<file path="src/rtl/scc_pkg.sv">
// Shared types and constants for the SCC wave-table RAM scheduler.
// The frame is CH_NUM channel-fetch phases followed by one CPU phase.
package scc_pkg;

    localparam int CH_NUM     = 5;
    localparam int TABLE_SIZE = 32;
    localparam int RAM_AW     = 8;

    localparam logic [7:0] SCC_TABLE3_BASE = 8'h60;
    localparam logic [7:0] WAVE_RAM_TOP    = 8'd160;
    localparam logic [7:0] CPU_BAD_RDATA   = 8'hFF;
    localparam logic [7:0] SCC_T4_LO       = 8'h80;
    localparam logic [7:0] SCC_T4_HI       = 8'h9F;
    localparam logic [7:0] SCC_T4_OFS      = 8'h20;

    typedef enum logic [2:0] {
        PH_CH0 = 3'd0,
        PH_CH1 = 3'd1,
        PH_CH2 = 3'd2,
        PH_CH3 = 3'd3,
        PH_CH4 = 3'd4,
        PH_CPU = 3'd5
    } phase_t;

    function automatic phase_t next_phase(input phase_t p);
        if (p == PH_CPU) begin
            return PH_CH0;
        end
        return phase_t'(p + 3'd1);
    endfunction

endpackage

</file>
<file path="src/rtl/scc_wave_addr_map.sv">
// Mode-dependent wave RAM address mapping for channel fetches and CPU accesses.
// In SCC mode channel 4 plays table 3, and CPU table 4 is read-only mirror of table 3.
module scc_wave_addr_map
    import scc_pkg::*;
(
    input  logic       scc_plus,
    input  logic [2:0] ch_idx,
    input  logic [4:0] ch_ptr,
    input  logic [7:0] cpu_addr,
    output logic [7:0] ch_addr,
    output logic [7:0] cpu_ram_addr,
    output logic       cpu_oor,
    output logic       cpu_wr_discard
);

    logic [7:0] ch_base;
    logic       cpu_in_t4;

    always_comb begin
        ch_base = {ch_idx, 5'b00000};
        if ((ch_idx == 3'd4) && !scc_plus) begin
            ch_base = SCC_TABLE3_BASE;
        end
        ch_addr = ch_base + {3'b000, ch_ptr};

        cpu_oor        = (cpu_addr >= WAVE_RAM_TOP);
        cpu_in_t4      = !scc_plus && (cpu_addr >= SCC_T4_LO) && (cpu_addr <= SCC_T4_HI);
        cpu_wr_discard = cpu_oor || cpu_in_t4;
        cpu_ram_addr   = cpu_in_t4 ? (cpu_addr - SCC_T4_OFS) : cpu_addr;
    end

endmodule

</file>
<file path="src/rtl/scc_wave_ram_scheduler.sv">
// Time-slot scheduler sharing one synchronous single-port wave RAM between five tone
// channels (phases 0-4) and one CPU access per frame (phase 5).
module scc_wave_ram_scheduler
    import scc_pkg::*;
(
    input  logic              clk,
    input  logic              reset,
    input  logic              scc_plus,
    input  logic [4:0]        ch_enable,
    input  logic [24:0]       ch_ptr,
    output logic [39:0]       ch_wave,
    output logic [4:0]        ch_valid,
    output logic              frame_tick,
    input  logic              cpu_req,
    input  logic              cpu_we,
    input  logic [7:0]        cpu_addr,
    input  logic [7:0]        cpu_wdata,
    output logic              cpu_ack,
    output logic [7:0]        cpu_rdata,
    output logic [RAM_AW-1:0] ram_addr,
    output logic              ram_we,
    output logic [7:0]        ram_wdata,
    input  logic [7:0]        ram_rdata
);

    phase_t phase_q, phase_d;

    logic [CH_NUM-1:0][7:0] ch_wave_q, ch_wave_d;
    logic [CH_NUM-1:0]      ch_valid_q, ch_valid_d;

    logic       fetch_vld_q, fetch_vld_d;
    logic       fetch_en_q, fetch_en_d;
    logic [2:0] fetch_idx_q, fetch_idx_d;

    logic       cpu_pend_q, cpu_pend_d;
    logic       cpu_rd_q, cpu_rd_d;
    logic       cpu_bad_q, cpu_bad_d;
    logic       cpu_ack_q, cpu_ack_d;
    logic [7:0] cpu_rdata_q, cpu_rdata_d;

    logic [4:0][4:0] ptr_arr;
    logic [2:0]      ch_idx;
    logic            ch_phase;
    logic            ch_en_sel;
    logic [7:0]      ch_addr;
    logic [7:0]      cpu_ram_addr;
    logic            cpu_oor;
    logic            cpu_wr_discard;

    assign ptr_arr   = ch_ptr;
    assign ch_phase  = (phase_q != PH_CPU);
    assign ch_idx    = ch_phase ? phase_q : 3'd0;
    assign ch_en_sel = ch_phase && ch_enable[ch_idx];

    scc_wave_addr_map u_addr_map (
        .scc_plus       (scc_plus),
        .ch_idx         (ch_idx),
        .ch_ptr         (ptr_arr[ch_idx]),
        .cpu_addr       (cpu_addr),
        .ch_addr        (ch_addr),
        .cpu_ram_addr   (cpu_ram_addr),
        .cpu_oor        (cpu_oor),
        .cpu_wr_discard (cpu_wr_discard)
    );

    // RAM port: idle slots and discarded accesses leave address at 0 with no write.
    always_comb begin
        ram_addr  = '0;
        ram_we    = 1'b0;
        ram_wdata = 8'h00;
        if (!reset) begin
            if (ch_phase) begin
                if (ch_en_sel) begin
                    ram_addr = ch_addr;
                end
            end else if (cpu_req) begin
                if (cpu_we) begin
                    if (!cpu_wr_discard) begin
                        ram_addr  = cpu_addr;
                        ram_we    = 1'b1;
                        ram_wdata = cpu_wdata;
                    end
                end else if (!cpu_oor) begin
                    ram_addr = cpu_ram_addr;
                end
            end
        end
    end

    always_comb begin
        phase_d = next_phase(phase_q);

        fetch_vld_d = ch_phase;
        fetch_en_d  = ch_en_sel;
        fetch_idx_d = ch_idx;

        ch_wave_d  = ch_wave_q;
        ch_valid_d = '0;
        if (fetch_vld_q) begin
            ch_wave_d[fetch_idx_q]  = fetch_en_q ? ram_rdata : 8'h00;
            ch_valid_d[fetch_idx_q] = 1'b1;
        end

        cpu_pend_d  = 1'b0;
        cpu_rd_d    = cpu_rd_q;
        cpu_bad_d   = cpu_bad_q;
        cpu_ack_d   = 1'b0;
        cpu_rdata_d = cpu_rdata_q;
        // Completion of the access issued in the previous phase-5 slot.
        if (cpu_pend_q) begin
            cpu_ack_d = 1'b1;
            if (cpu_rd_q) begin
                cpu_rdata_d = cpu_bad_q ? CPU_BAD_RDATA : ram_rdata;
            end
        end
        if (!ch_phase && cpu_req) begin
            cpu_pend_d = 1'b1;
            cpu_rd_d   = !cpu_we;
            cpu_bad_d  = cpu_oor;
        end
    end

    always_ff @(posedge clk) begin
        if (reset) begin
            phase_q     <= PH_CH0;
            ch_wave_q   <= '0;
            ch_valid_q  <= '0;
            fetch_vld_q <= 1'b0;
            fetch_en_q  <= 1'b0;
            fetch_idx_q <= 3'd0;
            cpu_pend_q  <= 1'b0;
            cpu_rd_q    <= 1'b0;
            cpu_bad_q   <= 1'b0;
            cpu_ack_q   <= 1'b0;
            cpu_rdata_q <= 8'h00;
        end else begin
            phase_q     <= phase_d;
            ch_wave_q   <= ch_wave_d;
            ch_valid_q  <= ch_valid_d;
            fetch_vld_q <= fetch_vld_d;
            fetch_en_q  <= fetch_en_d;
            fetch_idx_q <= fetch_idx_d;
            cpu_pend_q  <= cpu_pend_d;
            cpu_rd_q    <= cpu_rd_d;
            cpu_bad_q   <= cpu_bad_d;
            cpu_ack_q   <= cpu_ack_d;
            cpu_rdata_q <= cpu_rdata_d;
        end
    end

    assign ch_wave    = ch_wave_q;
    assign ch_valid   = ch_valid_q;
    assign frame_tick = !reset && (phase_q == PH_CPU);
    assign cpu_ack    = cpu_ack_q;
    assign cpu_rdata  = cpu_rdata_q;

endmodule

</file>
<file path="config.mk">
export PLATFORM = ihp-sg13g2
export DESIGN_NAME = scc_wave_ram_scheduler
export DESIGN_NICKNAME = d
export VERILOG_FILES = /design/src/rtl/scc_pkg.sv /design/src/rtl/scc_wave_addr_map.sv /design/src/rtl/scc_wave_ram_scheduler.sv
export SDC_FILE = /design/constraint.sdc
export NUM_CORES = 1
export LEC_CHECK = 0
export BUFFER_PORTS_ARGS = -buffer_cell sg13g2_buf_2
export CAP_MARGIN = 20
export CORE_UTILIZATION = 55
export CTS_CLUSTER_DIAMETER = 30
export DETAILED_ROUTE_END_ITERATION = 8
export PLACE_DENSITY = 0.95
export SLEW_MARGIN = 0
export SYNTH_ARGS = -nofsm -noshare
export SYNTH_HDL_FRONTEND = slang
export SYNTH_SLANG_ARGS = --single-unit
</file>
<file path="constraint.sdc">
create_clock -name clk -period 2.9 [get_ports clk]
set_input_delay 0.58 -clock clk [delete_from_list [all_inputs] [get_ports clk]]
set_output_delay 0.58 -clock clk [all_outputs]
set_load 0.005 [all_outputs]
</file>
<file path="ihp-sg13g2_excerpts/config.mk">
# Excerpt of ihp-sg13g2/config.mk
# A value set with ?= is a default, which the design's own settings replace.
export DONT_USE_CELLS += \
sg13g2_lgcp_1 \
sg13g2_sighold \
sg13g2_slgcp_1 \
sg13g2_dfrbp_2
export CORE_MARGIN ?= 17.5
export PLACE_DENSITY ?= 0.65
export MIN_ROUTING_LAYER    ?= Metal2
export MAX_ROUTING_LAYER    ?= Metal5
</file>
<file path="ihp-sg13g2_excerpts/tech.lef">
# Excerpt of ihp-sg13g2/lef/sg13g2_tech.lef
LAYER Metal1
  TYPE ROUTING ;
  DIRECTION HORIZONTAL ;
  PITCH 0.42 ;
  WIDTH 0.16 ;
END Metal1
LAYER Metal2
  TYPE ROUTING ;
  DIRECTION VERTICAL ;
  PITCH 0.48 ;
  WIDTH 0.20 ;
END Metal2
LAYER Metal3
  TYPE ROUTING ;
  DIRECTION HORIZONTAL ;
  PITCH 0.42 ;
  WIDTH 0.20 ;
END Metal3
LAYER Metal4
  TYPE ROUTING ;
  DIRECTION VERTICAL ;
  PITCH 0.48 ;
  WIDTH 0.20 ;
END Metal4
LAYER Metal5
  TYPE ROUTING ;
  DIRECTION HORIZONTAL ;
  PITCH 0.42 ;
  WIDTH 0.20 ;
END Metal5
# Excerpt of ihp-sg13g2/lef/sg13g2_stdcell.lef
SITE CoreSite
  CLASS CORE ;
  SIZE 0.48 BY 3.78 ;
END CoreSite
</file>
<file path="ihp-sg13g2_excerpts/setRC.tcl">
# Excerpt of ihp-sg13g2/setRC.tcl
# Resistance in kohm and capacitance in pF, per um of wire. Final timing uses extracted values instead.
set_layer_rc -layer Metal2 -resistance 2.53519E-03 -capacitance 1.69121E-04
set_layer_rc -layer Metal3 -resistance 1.54329E-03 -capacitance 1.82832E-04
set_layer_rc -layer Metal4 -resistance 6.31424E-04 -capacitance 1.66454E-04
set_layer_rc -layer Metal5 -resistance 6.84051E-04 -capacitance 8.57431E-05
set_wire_rc -signal -resistance 2.07259E-03 -capacitance 1.73072E-04
set_wire_rc -clock -resistance 2.48603E-03 -capacitance 1.44812E-04
</file>
<file path="ihp-sg13g2_excerpts/cells.lib">
/* Parts of the Liberty data used for synthesis and timing (excerpt, values as in the source). It
   holds, for a selection of cell families, the type with the most total area after synthesis (run
   1). It also covers part of the worst setup path after synthesis (run 1). Delay tables are given
   for some arcs of that path, cut to the rows and columns near its slews and loads. Further tables
   are examples, with their first few index points only. Everything else is left out. */
/* ihp-sg13g2/lib/sg13g2_stdcell_typ_1p20V_25C.lib */
library (sg13g2_stdcell_typ_1p20V_25C) {
  delay_model : table_lookup;
  capacitive_load_unit (1,pf);
  leakage_power_unit : "1pW";
  time_unit : "1ns";
  voltage_unit : "1V";
  input_threshold_pct_fall : 50;
  input_threshold_pct_rise : 50;
  nom_temperature : 25;
  nom_voltage : 1.2;
  output_threshold_pct_fall : 50;
  output_threshold_pct_rise : 50;
  slew_lower_threshold_pct_fall : 20;
  slew_lower_threshold_pct_rise : 20;
  slew_upper_threshold_pct_fall : 80;
  slew_upper_threshold_pct_rise : 80;
  operating_conditions (sg13g2_stdcell_typ_1p20V_25C) {
    process : 1;
    temperature : 25;
    voltage : 1.2;
  }
  lu_table_template (TIMING_DELAY_7x7ds1) {
    variable_1 : input_net_transition;
    variable_2 : total_output_net_capacitance;
  }
  power_lut_template (passive_POWER_7x1ds1) {
    variable_1 : input_transition_time;
  }
  cell (sg13g2_a21oi_1) {
    area : 9.072;
    cell_leakage_power : 114.477;
    pin (Y) {
      direction : "output";
      function : "!((A1*A2)+B1)";
      max_capacitance : 0.3;
    }
    pin (A1) {
      direction : "input";
      capacitance : 0.00301392;
      rise_capacitance : 0.00298592;
      fall_capacitance : 0.00304192;
    }
    pin (A2) {
      direction : "input";
      capacitance : 0.00304949;
      rise_capacitance : 0.00309582;
      fall_capacitance : 0.00300316;
    }
    pin (B1) {
      direction : "input";
      capacitance : 0.00287829;
      rise_capacitance : 0.0029488;
      fall_capacitance : 0.00280779;
    }
  }
  cell (sg13g2_and3_1) {
    area : 12.7008;
    pin (X) {
      direction : "output";
      function : "(A*B*C)";
      max_capacitance : 0.3;
      timing () {
        related_pin : "B";
        timing_sense : positive_unate;
        timing_type : combinational;
        cell_rise (TIMING_DELAY_7x7ds1) {
          index_1 ("0.0966, 0.174, 0.3294");
          index_2 ("0.001, 0.0234, 0.039");
          values ( \
            "0.129781, 0.205969, 0.250111", \
            "0.152556, 0.230409, 0.27465", \
            "0.186527, 0.267492, 0.311633" \
          );
        }
      }
    }
    pin (A) {
      direction : "input";
      capacitance : 0.00253572;
      rise_capacitance : 0.0025286;
      fall_capacitance : 0.00254283;
    }
    pin (B) {
      direction : "input";
      capacitance : 0.00251441;
      rise_capacitance : 0.00255653;
      fall_capacitance : 0.00247229;
    }
    pin (C) {
      direction : "input";
      capacitance : 0.00252248;
      rise_capacitance : 0.00257661;
      fall_capacitance : 0.00246835;
    }
  }
  cell (sg13g2_buf_1) {
    area : 7.2576;
    cell_leakage_power : 110.317;
    pin (X) {
      direction : "output";
      function : "A";
      max_capacitance : 0.3;
    }
    pin (A) {
      direction : "input";
      capacitance : 0.00226339;
      rise_capacitance : 0.00229273;
      fall_capacitance : 0.00223405;
    }
  }
  cell (sg13g2_buf_8) {
    area : 23.5872;
    pin (X) {
      direction : "output";
      function : "A";
      max_capacitance : 2.4;
      timing () {
        related_pin : "A";
        timing_sense : positive_unate;
        timing_type : combinational;
        cell_rise (TIMING_DELAY_7x7ds1) {
          index_1 ("0.0186, 0.0966, 0.174");
          index_2 ("0.001, 0.1872, 0.312");
          values ( \
            "0.0558704, 0.128711, 0.172578", \
            "0.0936785, 0.167695, 0.211413", \
            "0.118276, 0.194256, 0.23788" \
          );
        }
      }
    }
    pin (A) {
      direction : "input";
      capacitance : 0.00856578;
      rise_capacitance : 0.00870885;
      fall_capacitance : 0.00842272;
    }
  }
  cell (sg13g2_dfrbpq_1) {
    area : 48.9888;
    cell_leakage_power : 510.516;
    pin (Q) {
      direction : "output";
      function : "IQ";
      max_capacitance : 0.3;
    }
    pin (CLK) {
      direction : "input";
      capacitance : 0.00276968;
      rise_capacitance : 0.00296935;
      fall_capacitance : 0.00253673;
      internal_power () {
        rise_power (passive_POWER_7x1ds1) {
          index_1 ("0.0186, 0.0966, 0.174");
          values ( \
            "0.0110468, 0.0106605, 0.0106869" \
          );
        }
      }
    }
    pin (D) {
      direction : "input";
      capacitance : 0.00141962;
      rise_capacitance : 0.00140953;
      fall_capacitance : 0.00142972;
    }
    pin (RESET_B) {
      direction : "input";
      capacitance : 0.00508666;
      rise_capacitance : 0.00509659;
      fall_capacitance : 0.00507838;
    }
    ff (IQ,IQN) {
      clear : "RESET_B'";
      clocked_on : "CLK";
      next_state : "D";
    }
  }
  cell (sg13g2_inv_1) {
    area : 5.4432;
    pin (Y) {
      direction : "output";
      function : "!(A)";
      max_capacitance : 0.3;
      timing () {
        related_pin : "A";
        timing_sense : negative_unate;
        timing_type : combinational;
        cell_fall (TIMING_DELAY_7x7ds1) {
          index_1 ("0.0186, 0.0966");
          index_2 ("0.001, 0.0234, 0.039");
          values ( \
            "0.0198838, 0.0721482, 0.106608", \
            "0.0396842, 0.11785, 0.155482" \
          );
        }
      }
    }
    pin (A) {
      direction : "input";
      capacitance : 0.00286745;
      rise_capacitance : 0.0029192;
      fall_capacitance : 0.00281571;
    }
  }
  cell (sg13g2_nand3_1) {
    area : 9.072;
    cell_leakage_power : 87.1848;
    pin (Y) {
      direction : "output";
      function : "!(A*B*C)";
      max_capacitance : 0.3;
    }
    pin (A) {
      direction : "input";
      capacitance : 0.00287977;
      rise_capacitance : 0.00291574;
      fall_capacitance : 0.0028438;
    }
    pin (B) {
      direction : "input";
      capacitance : 0.00300949;
      rise_capacitance : 0.00311491;
      fall_capacitance : 0.00290407;
    }
    pin (C) {
      direction : "input";
      capacitance : 0.00297917;
      rise_capacitance : 0.00310025;
      fall_capacitance : 0.00285809;
    }
  }
  cell (sg13g2_nor2_1) {
    area : 7.2576;
    cell_leakage_power : 82.9235;
    pin (Y) {
      direction : "output";
      function : "!(A+B)";
      max_capacitance : 0.3;
    }
    pin (A) {
      direction : "input";
      capacitance : 0.00304068;
      rise_capacitance : 0.00301218;
      fall_capacitance : 0.00306918;
    }
    pin (B) {
      direction : "input";
      capacitance : 0.00291906;
      rise_capacitance : 0.00299277;
      fall_capacitance : 0.00284534;
    }
  }
  cell (sg13g2_nor3_2) {
    area : 16.3296;
    pin (Y) {
      direction : "output";
      function : "!(A+B+C)";
      max_capacitance : 0.6;
      timing () {
        related_pin : "A";
        timing_sense : negative_unate;
        timing_type : combinational;
        cell_rise (TIMING_DELAY_7x7ds1) {
          index_1 ("0.0186, 0.0966");
          index_2 ("0.001, 0.0468");
          values ( \
            "0.0698204, 0.274513", \
            "0.0948904, 0.301871" \
          );
        }
      }
    }
    pin (A) {
      direction : "input";
      capacitance : 0.00575969;
      rise_capacitance : 0.00569391;
      fall_capacitance : 0.00582547;
    }
    pin (B) {
      direction : "input";
      capacitance : 0.0057518;
      rise_capacitance : 0.00575015;
      fall_capacitance : 0.00575344;
    }
    pin (C) {
      direction : "input";
      capacitance : 0.00557185;
      rise_capacitance : 0.00574315;
      fall_capacitance : 0.00540054;
    }
  }
}
</file>
== Cells and area after synthesis (run 1), for the excerpt's cell types ==
Instances and area
  dfrbpq_1: count 65, area 3184.3 um^2
  a21oi_1: count 56, area 508.0 um^2
  nand3_1: count 54, area 489.9 um^2
  buf_1: count 30, area 217.7 um^2
  nor2_1: count 26, area 188.7 um^2
  buf_8: count 2, area 47.2 um^2
  and3_1: count 3, area 38.1 um^2
  inv_1: count 5, area 27.2 um^2
  nor3_2: count 1, area 16.3 um^2
  types not in the excerpt (14): count 147, area 1324.3 um^2
  all cells: count 389, area 6041.7 um^2

== Slew, load and delay along the worst setup path after synthesis (run 1) ==
No wires, ideal clock.
Launch
  path type: input to output
  input arrival: 0.5800 ns
Arcs
  inv_1: arc A->Y, edges rise->fall, input transition 0.0000 ns, fanout 4, load capacitance 0.0154 pF, arc delay 0.0449 ns
  nor3_2: arc A->Y, edges fall->rise, input transition 0.0488 ns, fanout 9, load capacitance 0.0261 pF, arc delay 0.1924 ns
  and3_1: arc B->X, edges rise->rise, input transition 0.1970 ns, fanout 1, load capacitance 0.0087 pF, arc delay 0.1845 ns
  buf_8: arc A->X, edges rise->rise, input transition 0.0569 ns, fanout 9, load capacitance 0.0257 pF, arc delay 0.0842 ns
  and2_1: arc B->X, edges rise->rise, input transition 0.0280 ns, fanout 1, load capacitance 0.0050 pF, arc delay 0.0869 ns
End of the path
  arrival time: 1.1729 ns
  data required time: 2.3200 ns
  setup slack: 1.1471 ns

==> results.md, run 1 <==
- Total via count in the routed design: 3461
- Crit path arrival time: 1580 ps
- Logic pwr share: 0.079
- Port Buf Inserts: 130
- Post-CTS setup-driven buffer insertion count: 0
- Final count of negative-setup-slack endpoints: 0
- Register area share after synthesis: 0.527
- Setup crit start: phase_q[0]
- Number of nets in the final layout: 663
- Die Area: 19500 um^2
- IR Drop Worst-Case VDD: 3.47 mV
- Status: finished with violations
- Net switching power: 0.364 mW
- Switch share: 0.174
- Leakage power: 205 nW
- Pins over their fanout limit: 1
- Kind of critical path: reg2out
- TritonCTS clock tree: done
- Final Skew: 3.92 ps
- Worst-skew pair later-pin latency: 330 ps
- Final ANT Viol Nets: 0
- Measured slew at the worst slew-check pin: 344 ps
- PD cells: 257 nW/um^2
- Cell type of the slowest stage on the worst timing path: sg13g2_dfrbpq_1
- Slack of the worst reg-to-reg path: 1750 ps
- Routed len/inst: 23.6 um
- Launch instance of the worst register-to-register path: fetch_vld_q
- Largest fanout of any net on the critical path: 8
- Number of iterations in the first detailed-routing pass: 4
- Most common library cell in the layout ignoring fill and taps: sg13g2_buf_2
- Die width: 140 um
- Destination of the critical timing path: ram_addr[0]
- Share of final-layout standard cells stronger than drive strength 1: 0.240
- RSZ-0062 raised after global routing: false
- Final count of hold timing violations: 0
- Number of warning messages in the yosys log: 1
- Largest incremental delay on the critical path: 260 ps
- Max Clk Rate: 0.464 GHz
- Power share of the sequential group: 0.592
- CTS root buffer: sg13g2_buf_4
- Global-route wire length before repair: 22300 um
- Cell with the most instances on the worst path: sg13g2_buf_1
- Die Y-Extent: 140 um
- DRC marker count from the first detailed-route iteration: 303
- Area of the core region: 10600 um^2
- Maximum level of the CTS H-tree: 4
- Final min period: 2160 ps
- Total Neg Setup Slack: 0 ps
- Count of cell types in the netlist: 23
- Average footprint of a synthesized cell: 15.5 um^2
- Commonest non-fill, non-tap cells in the layout: 130 x sg13g2_buf_2, 65 x sg13g2_dfrbpq_1, 65 x sg13g2_tiehi
- Clk sinks: 65
- Routed Wire Length: 14600 um
- Cell Rows: 27
- DRC violation count after routing: 0
- Final weighted congestion in routability-driven placement: 0.614
- Mapped Area: 6040 um^2
- CP Data Required Time: 2320 ps
- R2R Path End: ch_wave[24]
- Number of max-capacitance violations reported: 0
- Number of register bits inferred by synthesis: 65
- Number of pins exceeding their max-slew limit in the final report: 0
- Element type at the critical path end: output port
- Area grow syn2layout: 34.6%
- Number of hold-repair buffers added at the cts stage: 0
- Clock buffers created by TritonCTS: 17
- Post-CTS clock slew at the launch and capture registers of the worst setup and hold paths: 30 ps
- Cells on worst reg2reg path: 4
- Clock network fraction of total power: 0.329
- Detail-routed via count per cell: 5.61
- Diodes inserted: 0
- I/O pin total: 131
- PostCTS Resize Cnt: 0
- Overall track demand over capacity in global routing: 0.103
- Failing checks: fanout limit
- Non-filler instance count after layout: 617
- Tap Count: 0
- Maximum number of pins on one net before global-route repair: 17
- Cell count after synthesis: 389
- Number of global-route vias before repair: 3346
- Initial antenna violation count: 0
- Final period util: 0.743
- Half-perimeter wire length after placement: 11600 um
- Critical Path Start Type: flop
- Worst min path class: reg2reg
- Initial core utilization: 0.568
- Maximum buffer depth of the clock tree: 2
- Worst slew margin relative to its limit: 0.863
- Cell-internal power: 1.73 mW
- Placed Cells incl. Taps: 585
- Sequence of cells on the critical path: buf_1 > buf_1 > buf_1 > a21oi_1 > nor2_1 > a22oi_1 > o21ai_1 > buf_2
- Total grt overflow: 0
-- critical path: cells and delay by family, from the launching register on --
| family | cells | cell delay (ps) |
|---|---|---|
| compound gates | 3 | 280 |
| buf+inv | 4 | 630 |
| flops | 1 | 260 |
| simple gates | 1 | 80 |
-- per-stage QoR --
| stage | setup slack, ps | utilization | power (mW) | cell area [um^2] | hold WS (ps) |
|---|---|---|---|---|---|
| final | 745 | 0.765 | 2.09 | 8130 | 288 |
| after detailed placement | 928 | 0.721 | 1.41 | 7660 | 283 |
| after global placement | 982 | 0.721 | 1.41 | 7660 | 282 |
| after floorplan | 1150 | - | 1.34 | 6510 | 266 |
| after global routing | 624 | 0.765 | 2.16 | 8130 | 316 |
| after CTS | 744 | 0.765 | 2.10 | 8130 | 292 |
-- synth_stat cells --
| cell | n | area share |
|---|---|---|
| sg13g2_a21oi_1 | 56 | 0.084 |
| sg13g2_a22oi_1 | 6 | 0.011 |
| sg13g2_and2_1 | 14 | 0.021 |
| sg13g2_and3_1 | 3 | 0.0063 |
| sg13g2_buf_1 | 30 | 0.036 |
| sg13g2_buf_4 | 1 | 0.0024 |
| sg13g2_buf_8 | 2 | 0.0078 |
| sg13g2_dfrbpq_1 | 65 | 0.53 |
| sg13g2_inv_1 | 5 | 0.0045 |
| sg13g2_mux2_1 | 7 | 0.021 |
| sg13g2_nand2_1 | 56 | 0.067 |
| sg13g2_nand2b_1 | 8 | 0.012 |
| sg13g2_nand3_1 | 54 | 0.081 |
| sg13g2_nand3b_1 | 2 | 0.0042 |
| sg13g2_nor2_1 | 26 | 0.031 |
| sg13g2_nor2b_1 | 11 | 0.017 |
| sg13g2_nor3_1 | 19 | 0.029 |
| sg13g2_nor3_2 | 1 | 0.0027 |
| sg13g2_nor4_1 | 1 | 0.0018 |
| sg13g2_o21ai_1 | 14 | 0.021 |
| sg13g2_or2_1 | 6 | 0.0090 |
| sg13g2_tiehi | 1 | 0.0012 |
| sg13g2_xor2_1 | 1 | 0.0024 |
-- power by group through the flow --
| stage | combinational (mW) | sequential [mW] | clock [mW] |
|---|---|---|---|
| 2_1_floorplan | 0.0964 | 1.25 | 0 |
| 3_3_place_gp | 0.155 | 1.25 | 0 |
| 3_5_place_dp | 0.161 | 1.25 | 0 |
| 4_1_cts | 0.162 | 1.24 | 0.696 |
| 5_1_grt | 0.184 | 1.24 | 0.740 |
| 6_report | 0.166 | 1.24 | 0.688 |
-- registers in the layout, indices dropped and copies added (netlist names) --
| signal | cells |
|---|---|
| cpu_pend_q | 1 |
| cpu_rdata | 8 |
| cpu_ack | 1 |
| ch_wave | 40 |
| fetch_vld_q | 1 |
| ch_valid | 5 |
| cpu_bad_q | 1 |
| phase_q | 3 |
| fetch_en_q | 1 |
| fetch_idx_q | 3 |
| cpu_rd_q | 1 |
-- worst min-delay path by stage --
stage                from      end  slack [ps]  cells after the start
2_1_floorplan  cpu_pend_q  cpu_ack         270                      1
4_1_cts        cpu_pend_q  cpu_ack         290                      1
6_report       cpu_pend_q  cpu_ack         290                      1
5_1_grt        cpu_pend_q  cpu_ack         320                      1
3_5_place_dp   cpu_pend_q  cpu_ack         280                      1
3_3_place_gp   cpu_pend_q  cpu_ack         280                      1
-- final cells by class --
class,count,area (um^2)
sequential,65,3180
multi-input combinational,285,2540
fill,469,2500
timing repair buffer,165,1430
tie,65,472
clock buffer,17,392
clock inverter,15,81.6
inverter,5,27.2
-- logic make-up (layout without fill, tap and decap cells) --
| logic type | after synthesis | after routing | synth area share |
|---|---|---|---|
| AO/OA/AOI/OAI | 76 | 76 | 0.116 |
| other | 1 | 65 | 0.00120 |
| multiplexers | 7 | 7 | 0.0210 |
| XOR/XNOR | 1 | 1 | 0.00240 |
| buffers and inverters | 38 | 202 | 0.0508 |
| AND/OR/NAND/NOR | 201 | 201 | 0.282 |
| flip-flops | 65 | 65 | 0.527 |
-- metal layers --
| metal | global-route usage | up-vias | wire length, um |
|---|---|---|---|
| Metal1 | - | 1750 | - |
| Metal5 | 0 | - | 9 |
| Metal3 | 0.156 | 147 | 6380 |
| Metal2 | 0.270 | 1562 | 7490 |
| Metal4 | 0.000715 | 2 | 670 |
Note: power is estimated with default switching activity, not from simulation.
==> run 2, diff against run 1 <==
Settings changed: CORE_UTILIZATION 55 to 51, PLACE_DENSITY 0.95 to 0.91.
Clock period 2.9 ns to 2.2 ns, I/O delays scaled along.
==> run 2 against run 1 <==
Against the previous run: highest routed layer is now Metal4; register-to-register slack lost 700 ps; flip-flop and latch count did not move; power rose by 32%; critical path depth stayed put; largest power group unchanged; via count down 4.8%; cell area hardly changed; setup slack worse by 600 ps; sequential power rose by 31%; wire length down 1.9%; global-route usage down 0.73 points; clock skew increased by 1.1 ps; the flow still finishes with violations (fanout limit); largest cell class unchanged; clock power grew 32%.
==> results.md, run 2 (synthesized netlist as in run 1, its figures left out) <==
- Half-perimeter wire length after placement: 11600 um (about the same)
- Number of max-capacitance violations reported: 0 (unchanged)
- Die Y-Extent: 144 um (was 140 um)
- Largest fanout of any net on the critical path: 8 (unchanged)
- Crit path arrival time: 1610 ps (was 1580 ps)
- Final weighted congestion in routability-driven placement: 0.611 (was 0.614)
- Wire length on Metal2: 7140 um (was 7490 um)
- Failing checks: fanout limit (unchanged)
- Non-filler instance count after layout: 616 (was 617)
- IR Drop Worst-Case VDD: 4.96 mV (was 3.47 mV)
- Flip-flop count of the largest register, all copies and words added: 40 (unchanged)
- PostCTS Resize Cnt: 0 (unchanged)
- CP Data Required Time: 1760 ps (was 2320 ps)
- Worst slew margin relative to its limit: 0.861 (was 0.863)
- Share of final-layout standard cells stronger than drive strength 1: 0.240 (about the same)
- Clock buffers created by TritonCTS: 17 (unchanged)
- Status: finished with violations (unchanged)
- Amount of wire on Metal4 after detailed routing: 373 um (was 670 um)
- Max Clk Rate: 0.487 GHz
- Number of global-route vias before repair: 3352 (was 3346)
- Most common library cell in the layout ignoring fill and taps: sg13g2_buf_2 (unchanged)
- RSZ-0062 raised after global routing: false (unchanged)
- DRC marker count from the first detailed-route iteration: 236 (was 303)
- Leakage power: 256 nW (was 205 nW)
- DRC violation count after routing: 0 (unchanged)
- Initial antenna violation count: 0 (unchanged)
- Final count of hold timing violations: 0 (unchanged)
- Number of hold-repair buffers added at the cts stage: 0 (unchanged)
- Clk sinks: 65 (unchanged)
- Fill cell instance count of the final layout: 560 (was 469)
- Area grow syn2layout: 34.5% (was 34.6%)
- Post-CTS setup-driven buffer insertion count: 0 (unchanged)
- Final Skew: 5.01 ps (was 3.92 ps)
- PD cells: 339 nW/um^2 (was 257 nW/um^2)
- Die width: 144 um (was 140 um)
- Die Area: 20700 um^2 (was 19500 um^2)
- Detail-routed via count per cell: 5.35 (was 5.61)
- Diodes inserted: 0 (unchanged)
- Number of nets in the final layout: 662 (was 663)
- Global-route wire length before repair: 21900 um (was 22300 um)
- Total grt overflow: 0 (unchanged)
- Commonest non-fill, non-tap cells in the layout: 130 x sg13g2_buf_2, 65 x sg13g2_dfrbpq_1, 65 x sg13g2_tiehi (unchanged)
- Number of pins exceeding their max-slew limit in the final report: 0 (unchanged)
- Element type at the critical path end: output port (unchanged)
- Total Neg Setup Slack: 0 ps (unchanged)
- Final count of negative-setup-slack endpoints: 0 (unchanged)
- Routed Wire Length: 14300 um (was 14600 um)
- Routed len/inst: 23.2 um (was 23.6 um)
- Total via count in the routed design: 3295 (was 3461)
- Measured slew at the worst slew-check pin: 349 ps (was 344 ps)
- Maximum level of the CTS H-tree: 4 (unchanged)
- Overall track demand over capacity in global routing: 0.0959 (was 0.103)
- I/O pin total: 131 (unchanged)
- Critical Path Start Type: flop (unchanged)
- Maximum number of pins on one net before global-route repair: 17 (unchanged)
- Final min period: 2050 ps
- Kind of critical path: reg2out (unchanged)
- Uppermost layer routed: Metal4 (was Metal5)
- Worst min path class: in2reg (was reg2reg)
- TritonCTS clock tree: done (unchanged)
- Post-CTS clock slew at the launch and capture registers of the worst setup and hold paths: 30 ps (about the same)
- CTS root buffer: sg13g2_buf_4 (unchanged)
- Worst-skew pair later-pin latency: 330 ps (about the same)
- Initial core utilization: 0.526 (was 0.568)
- Final period util: 0.932
- Placed Cells incl. Taps: 584 (was 585)
- Area of the core region: 11500 um^2 (was 10600 um^2)
- Tap Count: 0 (unchanged)
- Final ANT Viol Nets: 0 (unchanged)
- Metal3 wire len: 6770 um (was 6380 um)
- Cell Rows: 28 (was 27)
- Number of iterations in the first detailed-routing pass: 4 (unchanged)
- Maximum buffer depth of the clock tree: 2 (unchanged)
- Port Buf Inserts: 130 (unchanged)
- Pins over their fanout limit: 1 (unchanged)
==> run 2: cell types whose count changed in the layout (fill, tap and decap cells not counted) <==
cell,delta
sg13g2_buf_1,-1
==> run 2: worst max-delay path, stage by stage (launching register included) <==
cell and delay (ps):
sg13g2_dfrbpq_1 230, sg13g2_buf_1 180, sg13g2_buf_1 160, sg13g2_buf_1 170, sg13g2_nand2b_1 110, sg13g2_nand3_1 90
sg13g2_a22oi_1 140, sg13g2_o21ai_1 90, sg13g2_buf_2 100
==> run 2: worst paths after layout <==
| kind | cells past startpoint | start | slack [ps] | to |
|---|---|---|---|---|
| max | 8 | phase_q[2] | 150 | ram_addr[3] |
| min | 2 | reset | 270 | fetch_idx_q[0] |
| max reg2reg | 4 | phase_q[0] | 1050 | fetch_en_q |
| min reg2reg | 1 | cpu_pend_q | 290 | cpu_ack |
==> run 2: per-stage QoR <==
| stage | hold slack, ps | area [um^2] | util | worst slack (ps) | power, mW |
|---|---|---|---|---|---|
| global placement | 286 | 7650 | 0.667 | 569 | 1.85 |
| detailed placement | 286 | 7650 | 0.667 | 482 | 1.86 |
| floorplan | 266 | 6510 | - | 727 | 1.77 |
| CTS | 261 | 8130 | 0.708 | 163 | 2.76 |
| global route | 253 | 8130 | 0.708 | 29.9 | 2.84 |
| finish | 272 | 8130 | 0.708 | 149 | 2.76 |
==> run 2: routing by layer <==
layer   vias to the layer above  GRT usage
Metal1                     1751          -
Metal2                     1468      0.237
Metal5                        -          0
Metal4                        0    0.00294
Metal3                       76      0.153
==> run 2: report_power, final <==
part           internal [mW]  switching, mW
Sequential              1.62         0.0116
Clock                  0.567          0.339
Combinational         0.0895          0.128
Total                   2.28          0.478
==> run 2: layout make-up <==
type,count,area (um^2),area share
clock buffers,17,392,0.0482
clock inverters,15,81.6,0.0100
inverters,5,27.2,0.00335
multi-input cells,285,2540,0.313
flip-flops and latches,65,3180,0.392
tie cells,65,472,0.0580
repair buffers,164,1430,0.175
==> run 3, diff against run 2 <==
Settings changed: CORE_MARGIN set to 24.
==> run 3 against run 2 <==
Against the previous run: the run still ends with fanout limit unresolved; via count grew 2.0%; non-clock buffer count grew 3; utilization grew 0.19 points; combinational power grew 3%; fmax grew 0.49%; global-route usage shrank 0.93 points; register-to-register slack lost 50 ps; critical path type unchanged; critical endpoint unchanged.
==> results.md, run 3 (synthesized netlist as in run 1, its figures left out) <==
- Final min period: 2040 ps (was 2050 ps)
- DRC violation count after routing: 0 (unchanged)
- Share of final-layout standard cells stronger than drive strength 1: 0.239 (was 0.240)
- CP Data Required Time: 1760 ps (about the same)
- Flip-flop count of the largest register, all copies and words added: 40 (unchanged)
- Diodes inserted: 0 (unchanged)
- Number of pins exceeding their max-slew limit in the final report: 0 (unchanged)
- Largest fanout of any net on the critical path: 8 (unchanged)
- Routed Wire Length: 15300 um (was 14300 um)
- Placed Cells incl. Taps: 587 (was 584)
- Maximum buffer depth of the clock tree: 2 (unchanged)
- Crit path arrival time: 1600 ps (was 1610 ps)
- Maximum level of the CTS H-tree: 4 (unchanged)
- Area of the core region: 11500 um^2 (unchanged)
- Total Neg Setup Slack: 0 ps (unchanged)
- Max Clk Rate: 0.490 GHz (was 0.487 GHz)
- Detail-routed via count per cell: 5.43 (was 5.35)
- Post-Route Hold Slack: 273 ps (was 272 ps)
- I/O pin total: 131 (unchanged)
- Post-CTS clock slew at the launch and capture registers of the worst setup and hold paths: 30 ps (about the same)
- R2R Path End: fetch_en_q (unchanged)
- Die Area: 24600 um^2 (was 20700 um^2)
- PD cells: 339 nW/um^2 (about the same)
- Measured slew at the worst slew-check pin: 352 ps (was 349 ps)
- Status: finished with violations (unchanged)
- PostCTS Resize Cnt: 0 (unchanged)
- Leakage power: 251 nW (was 256 nW)
- Global-route wire length before repair: 23400 um (was 21900 um)
- Number of hold-repair buffers added at the cts stage: 0 (unchanged)
- Final period util: 0.928 (was 0.932)
- Die width: 157 um (was 144 um)
- Most common library cell in the layout ignoring fill and taps: sg13g2_buf_2 (unchanged)
- Beginning of the worst hold path: reset (unchanged)
- CTS root buffer: sg13g2_buf_4 (unchanged)
- Post-placement setup slack: 501 ps (was 482 ps)
- Commonest non-fill, non-tap cells in the layout: 130 x sg13g2_buf_2, 65 x sg13g2_dfrbpq_1, 65 x sg13g2_tiehi (unchanged)
- Hold Path Stages: 2 (unchanged)
- Tap Count: 0 (unchanged)
- Cell Rows: 28 (unchanged)
- Initial antenna violation count: 0 (unchanged)
- Pins over their fanout limit: 1 (unchanged)
- DRC marker count from the first detailed-route iteration: 286 (was 236)
- Final ANT Viol Nets: 0 (unchanged)
- Post-route design area: 8150 um^2 (was 8130 um^2)
- Clk sinks: 65 (unchanged)
- IR Drop Worst-Case VDD: 2.74 mV (was 4.96 mV)
- Total via count in the routed design: 3362 (was 3295)
- Slack of the worst reg-to-reg path: 1000 ps (was 1050 ps)
- Placed cell area: 7670 um^2 (was 7650 um^2)
- Die Y-Extent: 157 um (was 144 um)
- Area grow syn2layout: 34.9% (was 34.5%)
- Port Buf Inserts: 130 (unchanged)
- Number of global-route vias before repair: 3415 (was 3352)
- Element type at the critical path end: output port (unchanged)
- Overall track demand over capacity in global routing: 0.0866 (was 0.0959)
- Critical Path Start Type: flop (unchanged)
- Initial core utilization: 0.526 (unchanged)
- Clock buffers created by TritonCTS: 17 (unchanged)
- Fill cell instance count of the final layout: 560 (unchanged)
- Number of nets in the final layout: 665 (was 662)
- Half-perimeter wire length after placement: 12400 um (was 11600 um)
- Launch instance of the worst register-to-register path: phase_q[1] (was phase_q[0])
- Worst-skew pair later-pin latency: 330 ps (about the same)
- Post-CTS setup-driven buffer insertion count: 0 (unchanged)
- Crit path setup slack, layout: 159 ps (was 149 ps)
- Cells on worst reg2reg path: 5 (was 4)
- RSZ-0062 raised after global routing: false (unchanged)
- Worst slew margin relative to its limit: 0.859 (was 0.861)
- Final weighted congestion in routability-driven placement: 0.597 (was 0.611)
- Kind of critical path: reg2out (unchanged)
- Non-filler instance count after layout: 619 (was 616)
- Final count of hold timing violations: 0 (unchanged)
- Number of max-capacitance violations reported: 0 (unchanged)
- Final Skew: 2.25 ps (was 5.01 ps)
- Worst min path class: in2reg (unchanged)
- Routed len/inst: 24.7 um (was 23.2 um)
- Failing checks: fanout limit (unchanged)
- TritonCTS clock tree: done (unchanged)
- Total grt overflow: 0 (unchanged)
- Maximum number of pins on one net before global-route repair: 17 (unchanged)
- Final count of negative-setup-slack endpoints: 0 (unchanged)
- Worst Hold End: fetch_idx_q[0] (unchanged)
- Number of iterations in the first detailed-routing pass: 4 (unchanged)
run 3: how the worst max path moves through the flow:
stage / from / slack [ps] / end / depth (start not counted)
finish: phase_q[1] / 160 / ram_addr[3] / 6
global route: phase_q[1] / 30 / ram_addr[0] / 6
CTS: phase_q[1] / 160 / ram_addr[5] / 6
detailed placement: ch_enable[4] / 500 / ram_addr[5] / 6
global placement: reset / 570 / ram_wdata[7] / 7
floorplan: cpu_req / 730 / ram_wdata[0] / 5
run 3: power by group:
part           internal (mW)  switching, mW
clock network          0.568          0.340
logic                 0.0909          0.132
registers               1.62        0.00928
total                   2.28          0.481
run 3: layer usage:
metal	vias up	global-route usage	wire [um]
Metal1	1758	-	-
Metal2	1506	0.211	7420
Metal3	98	0.142	7310
Metal4	0	0.000562	558
Metal5	-	0	0
run 3: worst max-delay path: stages (launching register included):
cell             delay [ps]
sg13g2_dfrbpq_1         190
sg13g2_buf_1            160
sg13g2_buf_1            190
sg13g2_nor2b_1          200
sg13g2_a22oi_1          250
sg13g2_o21ai_1          170
sg13g2_buf_2            110
run 3: metrics by stage:
stage | power (mW) | utilization
finish | 2.76 | 0.710
global route | 2.86 | 0.710
CTS | 2.77 | 0.710
detailed placement | 1.87 | 0.668
global placement | 1.86 | 0.668
floorplan | 1.77 | -
run 3: layout make-up:
class / instances / area, um^2 / area share
Sequential cell: 65 / 3180 / 0.391
Multi-Input combinational cell: 285 / 2540 / 0.312
Timing Repair Buffer: 167 / 1450 / 0.178
Tie cell: 65 / 472 / 0.0579
Clock buffer: 17 / 392 / 0.0481
Clock inverter: 15 / 81.6 / 0.0100
Inverter: 5 / 27.2 / 0.00334
